`src/rtl/noc_out_arbiter.sv`:
```
// noc_out_arbiter
// -----------------------------------------------------------------------------
// Output-port allocator for one router output. Input ports whose head flit is
// routed here compete round-robin. Once a head flit wins, that input keeps the
// output until its tail flit has passed (wormhole lock). The selected flit is
// popped from its input FIFO and written into a one-entry output register.
//
// Optional build macro: NOC_ARB_PROTO_CHECK_EN enables the sticky protocol
// checker behind proto_err_o. Without the macro, proto_err_o is tied low.
//
// Ports:
//   clk          clock
//   rst          synchronous, active-high reset
//   in_valid     per-input FIFO non-empty
//   in_req       per-input: head-of-FIFO flit is routed to this output
//   in_data      head-of-FIFO flits; input i at [i*FLIT_W +: FLIT_W]
//   shift_o      per-input pop strobe (one-hot or zero, combinational)
//   out_data     registered output flit
//   out_valid    out_data is valid
//   out_ready    downstream accepts out_data this cycle
//   locked_o     a packet is in progress
//   grant_o      index of the locked / last granted input
//   proto_err_o  sticky protocol error flag
// Flit format: bit FLIT_W-1 = head, bit FLIT_W-2 = tail.
// -----------------------------------------------------------------------------
module noc_out_arbiter #(
    parameter int NUM_IN = 5,
    parameter int FLIT_W = 16,
    localparam int GW    = (NUM_IN > 1) ? $clog2(NUM_IN) : 1
) (
    input  logic                     clk,
    input  logic                     rst,
    input  logic [NUM_IN-1:0]        in_valid,
    input  logic [NUM_IN-1:0]        in_req,
    input  logic [NUM_IN*FLIT_W-1:0] in_data,
    output logic [NUM_IN-1:0]        shift_o,
    output logic [FLIT_W-1:0]        out_data,
    output logic                     out_valid,
    input  logic                     out_ready,
    output logic                     locked_o,
    output logic [GW-1:0]            grant_o,
    output logic                     proto_err_o
);

    typedef enum logic [0:0] {
        ST_IDLE   = 1'b0,
        ST_LOCKED = 1'b1
    } state_t;

    state_t              state_q, state_d;
    logic [GW-1:0]       rr_ptr_q, rr_ptr_d;
    logic [GW-1:0]       grant_q, grant_d;
    logic [FLIT_W-1:0]   out_data_q, out_data_d;
    logic                out_valid_q, out_valid_d;

    logic [NUM_IN-1:0]   eligible_s;
    logic [NUM_IN-1:0]   head_s;
    logic [NUM_IN-1:0]   cand_s;
    logic                space_s;
    logic                hi_found_s, pick_found_s;
    logic [GW-1:0]       hi_idx_s, lo_idx_s, pick_idx_s;
    logic [GW-1:0]       sel_idx_s;
    logic [FLIT_W-1:0]   sel_flit_s;
    logic                sel_elig_s;
    logic                xfer_s;

    assign eligible_s = in_valid & in_req;
    assign space_s    = !out_valid_q || out_ready;

    // Extract per-input head flags and the head-flit candidate set.
    always_comb begin
        for (int i = 0; i < NUM_IN; i++) begin
            head_s[i] = in_data[i*FLIT_W + FLIT_W - 1];
        end
        cand_s = eligible_s & head_s;
    end

    // Round-robin pick: lowest candidate at or above rr_ptr, else lowest overall.
    // Scanning downward lets the last hit in each pass be the lowest index.
    always_comb begin
        hi_found_s = 1'b0;
        hi_idx_s   = '0;
        lo_idx_s   = '0;
        for (int i = NUM_IN - 1; i >= 0; i--) begin
            hi_idx_s   = (cand_s[i] && (GW'(i) >= rr_ptr_q)) ? GW'(i) : hi_idx_s;
            hi_found_s = hi_found_s | (cand_s[i] && (GW'(i) >= rr_ptr_q));
            lo_idx_s   = cand_s[i] ? GW'(i) : lo_idx_s;
        end
        pick_found_s = |cand_s;
        pick_idx_s   = hi_found_s ? hi_idx_s : lo_idx_s;
    end

    // Multiplex the flit and eligibility of the currently selected input.
    always_comb begin
        sel_idx_s  = (state_q == ST_LOCKED) ? grant_q : pick_idx_s;
        sel_flit_s = '0;
        sel_elig_s = 1'b0;
        for (int i = 0; i < NUM_IN; i++) begin
            sel_flit_s = (GW'(i) == sel_idx_s) ? in_data[i*FLIT_W +: FLIT_W] : sel_flit_s;
            sel_elig_s = (GW'(i) == sel_idx_s) ? eligible_s[i] : sel_elig_s;
        end
    end

    // Transfer decision, pop strobe and next-state logic.
    // Reset gates the transfer so nothing is popped in the reset cycle.
    always_comb begin
        state_d     = state_q;
        rr_ptr_d    = rr_ptr_q;
        grant_d     = grant_q;
        out_data_d  = out_data_q;
        out_valid_d = out_valid_q;
        case (state_q)
            ST_IDLE:   xfer_s = pick_found_s && space_s && !rst;
            ST_LOCKED: xfer_s = sel_elig_s && space_s && !rst;
            default:   xfer_s = 1'b0;
        endcase
        if (xfer_s) begin
            shift_o = {{(NUM_IN-1){1'b0}}, 1'b1} << sel_idx_s;
        end else begin
            shift_o = '0;
        end
        if (xfer_s) begin
            out_data_d  = sel_flit_s;
            out_valid_d = 1'b1;
            grant_d     = sel_idx_s;
            if (sel_flit_s[FLIT_W-2]) begin
                state_d  = ST_IDLE;
                rr_ptr_d = (sel_idx_s == GW'(NUM_IN - 1)) ? '0 : sel_idx_s + GW'(1);
            end else begin
                state_d  = ST_LOCKED;
            end
        end else if (out_ready) begin
            out_valid_d = 1'b0;
        end else begin
            out_valid_d = out_valid_q;
        end
    end

    // Arbiter state and output register.
    always_ff @(posedge clk) begin
        if (rst) begin
            state_q     <= ST_IDLE;
            rr_ptr_q    <= '0;
            grant_q     <= '0;
            out_data_q  <= '0;
            out_valid_q <= 1'b0;
        end else begin
            state_q     <= state_d;
            rr_ptr_q    <= rr_ptr_d;
            grant_q     <= grant_d;
            out_data_q  <= out_data_d;
            out_valid_q <= out_valid_d;
        end
    end

    assign out_data  = out_data_q;
    assign out_valid = out_valid_q;
    assign locked_o  = (state_q == ST_LOCKED);
    assign grant_o   = grant_q;

`ifdef NOC_ARB_PROTO_CHECK_EN
    logic [3:0]        nh_cnt_q [NUM_IN];
    logic [3:0]        nh_cnt_d [NUM_IN];
    logic              err_q, err_d;
    logic              stale_hit_s;
    logic              head_in_pkt_s;

    // Count consecutive idle cycles each input shows an eligible non-head flit;
    // the 16th such cycle (count already 15) raises the error.
    always_comb begin
        stale_hit_s   = 1'b0;
        head_in_pkt_s = (state_q == ST_LOCKED) && sel_elig_s && sel_flit_s[FLIT_W-1];
        for (int i = 0; i < NUM_IN; i++) begin
            if ((state_q == ST_IDLE) && eligible_s[i] && !head_s[i]) begin
                nh_cnt_d[i] = (nh_cnt_q[i] == 4'd15) ? nh_cnt_q[i] : nh_cnt_q[i] + 4'd1;
                stale_hit_s = stale_hit_s | (nh_cnt_q[i] == 4'd15);
            end else begin
                nh_cnt_d[i] = 4'd0;
            end
        end
        err_d = err_q | head_in_pkt_s | stale_hit_s;
    end

    // Sticky error flag and stale-flit counters.
    always_ff @(posedge clk) begin
        if (rst) begin
            err_q <= 1'b0;
            for (int i = 0; i < NUM_IN; i++) begin
                nh_cnt_q[i] <= 4'd0;
            end
        end else begin
            err_q <= err_d;
            for (int i = 0; i < NUM_IN; i++) begin
                nh_cnt_q[i] <= nh_cnt_d[i];
            end
        end
    end

    assign proto_err_o = err_q;
`else
    assign proto_err_o = 1'b0;
`endif

endmodule
```
`config.mk`:
```
export PLATFORM = ihp-sg13g2
export DESIGN_NAME = noc_out_arbiter
export DESIGN_NICKNAME = d
export VERILOG_FILES = /design/src/rtl/noc_out_arbiter.sv
export SDC_FILE = /design/constraint.sdc
export NUM_CORES = 1
export LEC_CHECK = 0
export BUFFER_PORTS_ARGS = -buffer_cell sg13g2_buf_4
export CAP_MARGIN = 0
export CORE_ASPECT_RATIO = 1.75
export CORE_MARGIN = 18
export CORE_UTILIZATION = 45
export DETAILED_ROUTE_END_ITERATION = 6
export GPL_TIMING_DRIVEN = 0
export MAX_ROUTING_LAYER = Metal4
export PLACE_DENSITY = 0.86
export SYNTH_ARGS = -nofsm -noshare
export SYNTH_HDL_FRONTEND = slang
export SYNTH_SLANG_ARGS = --single-unit
```
`constraint.sdc`:
```
create_clock -name clk -period 5.7 [get_ports clk]
set_clock_uncertainty 0.2 [all_clocks]
set_input_delay 0.855 -clock clk [delete_from_list [all_inputs] [get_ports clk]]
set_output_delay 0.855 -clock clk [all_outputs]
set_load 0.01 [all_outputs]
```
==> results by group, run 1 <==
Drt
  • WL final: 12,400 um
  • DRC violations left: 0
  • 1st-iter DRT viols: approximately 140
  • Routed wire per std cell: around 30 um
  • Vias: 2,513
  • Vias per cell: 6.00
  • First-pass DRT Iterations: 4
  • Post-DRT Antenna Nets: 0

Power
  • P_sw: 0.166 mW
  • Pwr dens: 102 nW/um2
  • Clock share of power: 0.119
  • Net Sw Frac: 0.275
  • Combinational power share: 0.436
  • Int Pwr: 0.437 mW
  • Lkg Pwr: 205 nW
  • Maximum VDD drop: just over 0.001 V
  • Flop pwr share: 0.445
  • Pwr Total: 0.603 mW

Worst setup path
  • Arr. time, crit path: 2860 ps
  • Cells along the critical path: buf_4 > and3_1 > or4_1 > a21oi_1 > a21oi_1 > buf_2 > buf_1 > o21ai_1 > a221oi_1 > buf_4 > buf_8 > buf_1 > nand2_2 > nor3_2 > buf_4
  • Kind of critical path: in -> out
  • Element type at the critical path end: output pin
  • CP required: 4640 ps
  • Top delay family on crit path: buffers and inverters
  • Critical Path Fanout Max: 8
  • CP max-delay cell: buf_1
  • Critical path buffers and inverters: 7
  • Worst path most repeated cell: buf_4
  • Worst stage delay on the critical path: 210 ps
  • Crit start category: input pin

STA
  • Final hold viol count: 0
  • Slew headroom: 0.884
  • Final Max Slew Viols: 0
  • RSZ-0062 raised after global routing: no
  • Tmin final: between 3000 and 4000 ps
  • Slew @ Worst Pin: slightly below 300 ps
  • Final setup viols: 0
  • WHS: 105 ps
  • Min setup slack post-route: 1790 ps
  • Pins over their fanout limit: 0
  • Setup TNS: 0 ps
  • Fmax: 0.256 GHz
  • Crit share post-route: 0.686

Floorplan
  • N_taps: 0
  • Die W: roughly 110 um
  • Die height: approximately 160 um
  • Top Ports: 120
  • Full die area: 16,700 um2
  • Core area: 8420 um2
  • FP Rows: 32
  • Initial core utilization: 0.456

Synth
  • Synth cell types: 33
  • Synthesis-stage register bit count: 24
  • Avg Cell Area, Syn: between 15 and 20 um2
  • Ys Warns: 1
  • Sequential element share of the synthesized area: 0.306
  • Main synth FF type: dfrbpq_1
  • Synthesized cell area: 3840 um2
  • Cells after Synth: 254

GRT
  • Vias in the first global route: 2,544
  • Initial antenna violation count: 0
  • First-pass GRT wire length: 18,400 um
  • Grt Metal3 use: 0.128
  • Global Route Metal4 Usage: 0.00234
  • Pin count of the biggest net entering global routing: 9
  • GRT Metal2 Usage: 0.315
  • Total grt overflow: 0
  • Gr busiest metal: Metal2
  • GRT Overall Usage: 0.146

Place
  • Placed cells: 414
  • Final Wtd Congestion: 0.701
  • PortBufs: roughly 120
  • Detailed Place HPWL: 10,600 um
  • Post-DP Area: 5860 um2
  • Worst slack, placed: about 1800 ps

Layout
  • ANT cells: 0
  • Post-route cell area: 5930 um2
  • Non-filler instance count after layout: 419
  • Net count reported at finish: 514
  • Share of layout cells above drive strength 1: 0.351
  • Area Overhead vs Synth: 54.4%
  • Final Core Density: 0.705

Clock network
  • CTS tree: done
  • Max Root-Sink Buffers: 2
  • Cts hold-fix bufs: 0
  • Num CTS Buffers: 5
  • Worst-skew pair later-pin latency: 200 ps
  • TritonCTS Sinks: 24
  • Post-CTS resize count: 0
  • CTS H-tree lvls: 2
  • Post-CTS setup repair buffer count: 0
  • Clk root buf: buf_4
  • Clock transition at the registers of the reported paths: 40 ps

Run
  • Max capacitance violation total: 0

Min path
  • Worst Hold Class: reg -> reg

Run status
  • Run status: finished clean
## cells in the mapped netlist, types with 2 or more instances
cell | instances | area share
nor2b_1 | 7 | 0.017
a221oi_1 | 4 | 0.015
and2_1 | 7 | 0.017
nand2_1 | 21 | 0.040
or2_1 | 2 | 0.0047
nand3_1 | 9 | 0.021
nor3_1 | 4 | 0.0094
and4_1 | 3 | 0.011
and3_1 | 7 | 0.023
nor2_1 | 8 | 0.015
buf_2 | 11 | 0.026
nor3_2 | 2 | 0.0085
a21oi_1 | 26 | 0.061
o21ai_1 | 20 | 0.047
inv_1 | 5 | 0.0071
buf_8 | 6 | 0.037
buf_1 | 3 | 0.0057
dfrbpq_1 | 24 | 0.31
nand2b_1 | 7 | 0.017
mux2_1 | 45 | 0.21
a21o_1 | 4 | 0.013
a22oi_1 | 18 | 0.051
## flip-flops by register name, indices dropped and copies added (netlist names)
name       cells
out_valid      1
locked_o       1
grant_o        3
out_data      16
rr_ptr_q       3
## cell families after synthesis
family                 Yosys count  synth area share
AO/OA/AOI/OAI                   73             0.192
XOR/XNOR                         1           0.00378
buffers and inverters           26            0.0794
flip-flops                      24             0.306
multiplexers                    45             0.213
other                            2           0.00378
AND/OR/NAND/NOR                 83             0.203
## worst register-to-register path, delay by kind of cell, from the launching register on
kind,cells,stage delay (ps)
buffers and inverters,9,1340
AO/OA/AOI/OAI,6,740
flip-flops,1,190
## cell usage in the layout, fill, tap and decap left out, types with 9 or more instances in the layout
| master | Yosys | routed |
|---|---|---|
| a21oi_1 | 26 | 26 |
| a22oi_1 | 18 | 18 |
| buf_1 | 3 | 22 |
| buf_2 | 11 | 11 |
| buf_4 | 1 | 124 |
| dfrbpq_1 | 24 | 24 |
| mux2_1 | 45 | 45 |
| nand2_1 | 21 | 21 |
| nand3_1 | 9 | 9 |
| o21ai_1 | 20 | 20 |
| tiehi | 1 | 24 |
## path summary, 6_finish.rpt
check | to | slack [ps] | from | cells after the start
worst min-delay path | out_data[14] | 110 | out_data[14] | 2
worst min register to register | out_data[14] | 110 | out_data[14] | 2
worst max-delay path | shift_o[3] | 1790 | in_data[15] | 15
worst max register to register | out_data[6] | 3120 | locked_o | 15
## power by group through the flow
stage	logic [mW]	registers (mW)	clock network (mW)
after floorplan	0.149	0.272	0
after global placement	0.244	0.270	0
after detailed placement	0.260	0.271	0
after CTS	0.261	0.268	0.0721
after global routing	0.284	0.270	0.0799
final	0.263	0.268	0.0717
## layout make-up
cell class	count	area, um2
Buffer	21	278
Clock buffer	5	72.6
Fill cell	417	2490
Inverter	5	27.2
Multi-Input combinational cell	202	2350
Sequential cell	24	1180
Tie cell	25	181
Timing Repair Buffer	137	1850
## routing by layer
layer   vias up  wire, um
Metal4        0       569
Metal5        -         0
Metal1     1248         -
Metal2     1168      7480
Metal3       97      4320
No activity file was read; power rests on OpenSTA's default activity.
==> inputs of run 2 (changes only) <==
- ABC_AREA: unset -> 1
- CORE_UTILIZATION: 45 -> 43
- PLACE_DENSITY: 0.86 -> 0.88
- clock period: 5.7 -> 3.5 ns (I/O delays scaled with it)
==> run 2 against run 1 <==
Synthesized cell count up 17%. Sequential share of layout area grew 1.3 points. Sequential cell count unchanged. Routed wire length is 5.6% lower. Critical endpoint unchanged. First-iteration DRC count grew 64%. Area after synthesis decreased by 9.1%. Non-clock buffer count fell by 13. Clock-buffer cell count unchanged.
==> results by group, run 2 <==
Synth
  • Synth cell types: 26
  • Sequential element share of the synthesized area: 0.337
  • Avg Cell Area, Syn: 11.8 um2
  • Synthesis-stage register bit count: 24
  • Synth top cells by count: 52 x nand2_1, 39 x nor2_1, 32 x nor2b_1
  • Top area cells in the synthesized netlist: dfrbpq_1 34%, nand2_1 11%, nor2b_1 8.3%
  • Cells after Synth: 297
  • Ys Warns: 1
  • Post-synth top area cell: dfrbpq_1
  • Main synth FF type: dfrbpq_1
  • Top-count cell post-synth: nand2_1
  • Area fraction of the dominant cell type after synthesis: 0.337
  • Synthesized cell area: 3490 um2

Run
  • Max capacitance violation total: 0

Floorplan
  • Core area: between 7000 and 8000 um2
  • FP Rows: 31
  • Die W: between 100 and 150 um
  • Initial core utilization: 0.440
  • Full die area: 16,200 um2
  • Die height: 155 um
  • Top Ports: 120
  • N_taps: 0

Clock network
  • Max Root-Sink Buffers: 2
  • CTS tree: done
  • Cts hold-fix bufs: 0
  • Worst-skew pair later-pin latency: 190 ps
  • Clock transition at the registers of the reported paths: ~50 ps
  • TritonCTS Sinks: 24
  • Post-CTS resize count: 0
  • Num CTS Buffers: 5
  • Clk root buf: buf_4
  • CTS H-tree lvls: 2

Layout
  • Net count reported at finish: 553
  • Fillcell total: 434
  • Non-filler instance count after layout: 458
  • Area Overhead vs Synth: 59.0%
  • Number of flip-flops in the largest register: 16
  • Most common cell after layout, fill and taps aside: buf_4
  • Post-route cell area: approximately 5600 um2
  • Most frequent cells in the layout: 123 x buf_4, 52 x nand2_1, 39 x nor2_1
  • Share of layout cells above drive strength 1: 0.303
  • ANT cells: 0

Drt
  • WL Metal4: slightly above 900 um
  • Wl on Metal2: slightly below 7000 um
  • WL final: 11,700 um
  • First-pass DRT Iterations: 4
  • Vias per cell: 5.63
  • 1st-iter DRT viols: 227
  • WL Metal3: 3950 um
  • DRC violations left: 0
  • Vias: 2,578
  • Routed wire per std cell: 25.5 um
  • Post-DRT Antenna Nets: 0

GRT
  • Vias in the first global route: 2,518
  • Total grt overflow: 0
  • GRT Overall Usage: 0.144
  • First-pass GRT wire length: 17,700 um
  • Initial antenna violation count: 0
  • Pin count of the biggest net entering global routing: 9

STA
  • Crit share post-route: 0.935
  • Fmax: 0.306 GHz
  • Slew @ Worst Pin: roughly 220 ps
  • Final hold viol count: 0
  • Final setup viols: 0
  • Slew headroom: 0.913
  • RSZ-0062 raised after global routing: no
  • Tmin final: 3270 ps
  • Pins over their fanout limit: 0
  • Setup TNS: 0 ps
  • Final Max Slew Viols: 0

Worst setup path
  • Crit start category: input pin
  • CP required: between 2000 and 3000 ps
  • R2r worst-path depth: 18
  • Register-to-register path setup slack: 890 ps
  • Kind of critical path: in -> out
  • Top delay family on crit path: simple AND/OR/NAND/NOR gates
  • CP max-delay cell: nand3_1
  • Cells along the critical path: buf_4 > nand3_1 > nor2b_1 > nor2_2 > a21oi_1 > nand2_1 > nand2_2 > buf_1 > nand3_1 > nor2_1 > nor2_1 > nand3_1 > nand2_2 > inv_4 > buf_1 > nand2_1 > nor2_1 > buf_4
  • Arr. time, crit path: 2550 ps
  • Critical Path Fanout Max: 8
  • Reg-to-reg startpoint: rr_ptr_q[2]
  • Worst stage delay on the critical path: 210 ps
  • WP depth: 18
  • Critical path buffers and inverters: 5
  • RR Endpoint: out_data[13]
  • Element type at the critical path end: output pin

Min path
  • Hold path endpoint: out_data[14]
  • Worst Hold Class: reg -> reg
  • Hold_sp: out_data[14]
  • Hold path depth: 2

Place
  • PortBufs: 118
  • Detailed Place HPWL: roughly 10,000 um
  • Final Wtd Congestion: around 0.74
  • Placed cells: around 450
  • Post-DP Area: 5470 um2

Power
  • Lkg Pwr: 186 nW
  • Pwr dens: between 150 and 200 nW/um2
  • Maximum VDD drop: roughly 0.0028 V

Run status
  • Run status: finished clean
-- run 2: kinds of logic (layout without fill, tap and decap cells) --
group	Yosys count	count (layout)	synth area share
flops	24	24	0.337
compound gates	52	52	0.146
simple gates	181	181	0.436
xor+xnor	1	1	0.00416
other cells	2	25	0.00416
buf+inv	37	175	0.0722
-- run 2: how the worst max path moves through the flow --
stage / startpoint / slack, ps / end
finish: in_data[31] / 230 / shift_o[3]
global route: in_data[31] / 7 / shift_o[3]
CTS: in_data[31] / 220 / shift_o[3]
detailed placement: in_data[31] / 230 / shift_o[3]
global placement: in_data[31] / 580 / shift_o[3]
floorplan: in_data[31] / 1030 / shift_o[0]
-- run 2: layout make-up --
class                           count  area (um2)  share of cell area
Multi-Input combinational cell    234        2050               0.369
Timing Repair Buffer              133        1820               0.328
Sequential cell                    24        1180               0.212
Tie cell                           25         181              0.0327
Inverter                           25         143              0.0258
Buffer                             12         109              0.0196
Clock buffer                        5        72.6              0.0131
-- run 2: timing repair --
action | 4_1_cts | 5_1_grt
setup buffers | 0 | 2
hold endpoints to repair | 0 | 0
endpoints found under the setup margin | 0 | 1
-- run 2: metrics by stage --
| step | setup slack [ps] | hold slack (ps) | power (mW) | utilization |
|---|---|---|---|---|
| after detailed placement | 228 | 100 | 0.835 | 0.689 |
| final | 228 | 108 | 0.947 | 0.700 |
| after floorplan | 1030 | 105 | 0.653 | - |
| after global routing | 7.31 | 131 | 1.00 | 0.700 |
| after CTS | 224 | 114 | 0.945 | 0.698 |
| after global placement | 582 | 92.5 | 0.814 | 0.677 |
-- run 2: tightest hold or removal path, delay by kind of cell (launching register included) --
family | cells | cell delay (ps)
compound gates | 1 | 50
flops | 1 | 190
simple gates | 1 | 40
-- run 2: metal layers --
metal   part of all wire  global-route usage
Metal5                 0                   -
Metal4             0.078             0.00424
Metal3              0.34               0.125
Metal2              0.58               0.310
-- run 2: where the power goes --
group | switching, mW | internal [mW] | total (mW)
registers | 0.0188 | 0.424 | 0.443
clock network | 0.0590 | 0.0527 | 0.112
logic | 0.202 | 0.190 | 0.393
==> inputs of run 3 (changes only) <==
- CORE_UTILIZATION: 43 -> 40
- HOLD_SLACK_MARGIN: unset -> 0.06
- PLACE_DENSITY: 0.88 -> 0.83
==> run 3 against run 2 <==
Final area rose by 0.16%. Clock power barely moved. Critical path depth rose by 1. Sequential share of layout area barely moved. Non-clock buffer count rose by 1. Global-route usage fell by 1.1 points. Sequential cell count did not move. Setup slack improved by 130 ps. Power rose by 0.17%. Worst hold slack got worse by 2.4 ps. Cell count rose by 0.22%. Highest routed layer unchanged.
==> results by group, run 3 (synthesis gave the netlist of run 2 again) <==
Power
  • Int Pwr: 0.667 mW
  • Pwr Total: 0.949 mW
  • Net Sw Frac: 0.296
  • Maximum VDD drop: roughly 0.0019 V
  • Lkg Pwr: 218 nW
  • Flop pwr share: 0.467
  • P_sw: 0.281 mW
  • Clock share of power: 0.117
  • Pwr dens: 171 nW/um2
  • Combinational power share: 0.416

Place
  • Detailed Place HPWL: 10,300 um
  • Placed cells: 451
  • Final Wtd Congestion: 0.747
  • PortBufs: ~120
  • Worst slack, placed: 212 ps

Drt
  • Wl on Metal2: 6930 um
  • DRC violations left: 0
  • 1st-iter DRT viols: 154
  • WL Metal3: between 3000 and 4000 um
  • Routed wire per std cell: 25.5 um
  • WL Metal4: 796 um
  • Vias per cell: 5.48
  • WL final: 11,700 um
  • Post-DRT Antenna Nets: 0
  • Vias: 2,517
  • First-pass DRT Iterations: 4

GRT
  • Initial antenna violation count: 0
  • Total grt overflow: 0
  • First-pass GRT wire length: roughly 18,000 um
  • Pin count of the biggest net entering global routing: 9
  • Gr busiest metal: Metal2
  • Global Route Metal4 Usage: 0.00218
  • GRT Overall Usage: 0.133
  • Vias in the first global route: ~2,400
  • Grt Metal3 use: 0.117
  • GRT Metal2 Usage: 0.284

Layout
  • Net count reported at finish: between 500 and 600
  • Share of layout cells above drive strength 1: 0.305
  • Number of flip-flops in the largest register: 16
  • Most frequent cells in the layout: 123 x buf_4, 52 x nand2_1, 39 x nor2_1
  • Area Overhead vs Synth: 59.3%
  • Most common cell after layout, fill and taps aside: buf_4
  • Non-filler instance count after layout: 459
  • ANT cells: 0

Worst setup path
  • Arr. time, crit path: ~2400 ps
  • Cells along the critical path: buf_4 > nand3_1 > nor2b_1 > nor2_2 > nor2b_1 > nand3_1 > nand2_1 > nand2b_2 > buf_2 > buf_1 > inv_2 > nor3_1 > nor2_1 > nand3_1 > nand2_2 > buf_2 > buf_1 > nor2_1 > buf_4
  • Critical path buffers and inverters: 7
  • Kind of critical path: in -> out
  • CP max-delay cell: buf_1
  • Worst path most repeated cell: nand3_1
  • Top delay family on crit path: simple AND/OR/NAND/NOR gates
  • CP required: 2770 ps
  • Crit start category: input pin
  • Worst stage delay on the critical path: ~180 ps
  • Critical Path Fanout Max: 8
  • Element type at the critical path end: output pin

Min path
  • Worst Hold Class: reg -> reg

Floorplan
  • Full die area: 17,000 um2
  • Initial core utilization: 0.412
  • Die height: 160 um
  • Core area: 8480 um2
  • Top Ports: 120
  • N_taps: 0
  • FP Rows: 32
  • Die W: between 100 and 150 um

STA
  • Slew @ Worst Pin: 222 ps
  • Tmin final: ~3100 ps
  • Final setup viols: 0
  • WHS: 105 ps
  • RSZ-0062 raised after global routing: no
  • Pins over their fanout limit: 0
  • Setup TNS: 0 ps
  • Min setup slack post-route: between 300 and 400 ps
  • Final hold viol count: 0
  • Fmax: approximately 0.32 GHz
  • Slew headroom: 0.912
  • Crit share post-route: 0.898
  • Final Max Slew Viols: 0

Clock network
  • Clk root buf: buf_4
  • Max Root-Sink Buffers: 2
  • Num CTS Buffers: 5
  • CTS tree: done
  • Clock transition at the registers of the reported paths: about 40 ps
  • CTS H-tree lvls: 2
  • TritonCTS Sinks: 24
  • Worst-skew pair later-pin latency: 190 ps
  • Cts hold-fix bufs: 0

Run
  • Max capacitance violation total: 0

Run status
  • Run status: finished clean
[run 3: cell types whose count changed in the layout (fill, tap and decap cells not counted)]
cell,before,now
buf_2,3,4
[run 3: final cells by class]
class	instances	area, um2
Buffer	12	109
Clock buffer	5	72.6
Fill cell	480	2910
Inverter	25	143
Multi-Input combinational cell	234	2050
Sequential cell	24	1180
Tie cell	25	181
Timing Repair Buffer	134	1830
[run 3: worst reg2reg max path, stage by stage, from the launching register on]
cell      delay, ps
dfrbpq_1        230
nor2_1          100
nor2b_1         160
nor2_2           80
nor2b_1          80
nand3_1          40
nand2_1          60
nand2b_2         50
buf_2            90
buf_1           180
inv_2            80
nor3_1          110
nor2_1           60
nand3_1          90
nand2_2         160
inv_4            50
buf_2           140
buf_8           100
buf_1           160
nor2_1           60
nor3_1           90
[run 3: through the flow]
stage | util | area [um2]
3_5_place_dp | 0.645 | 5470
2_1_floorplan | - | 3660
5_1_grt | 0.656 | 5560
3_3_place_gp | 0.634 | 5370
4_1_cts | 0.653 | 5540
6_report | 0.656 | 5560
[run 3: worst paths after layout]
check | startpoint | end | slack [ps] | depth (start not counted)
max | in_data[31] | shift_o[2] | 360 | 19
min | out_data[14] | out_data[14] | 110 | 2
max reg2reg | rr_ptr_q[2] | out_data[4] | 1000 | 20
min reg2reg | out_data[14] | out_data[14] | 110 | 2
[run 3: metal layers]
layer	up-vias	share of wire
Metal2	1098	0.59
Metal1	1310	-
Metal5	-	0
Metal3	109	0.34
Metal4	0	0.068
[run 3: what timing repair did]
item                                    CTS  global route
gates resized for setup                   0             1
endpoints found under the setup margin    0             1
setup buffers                             0             3
[run 3: power by group through the flow]
stage                     sequential (mW)  clock [mW]  combinational [mW]
after global placement              0.446           0               0.372
after detailed placement            0.448           0               0.390
after global routing                0.445       0.125               0.436
final                               0.443       0.111               0.395
after floorplan                     0.449           0               0.204
after CTS                           0.443       0.114               0.391
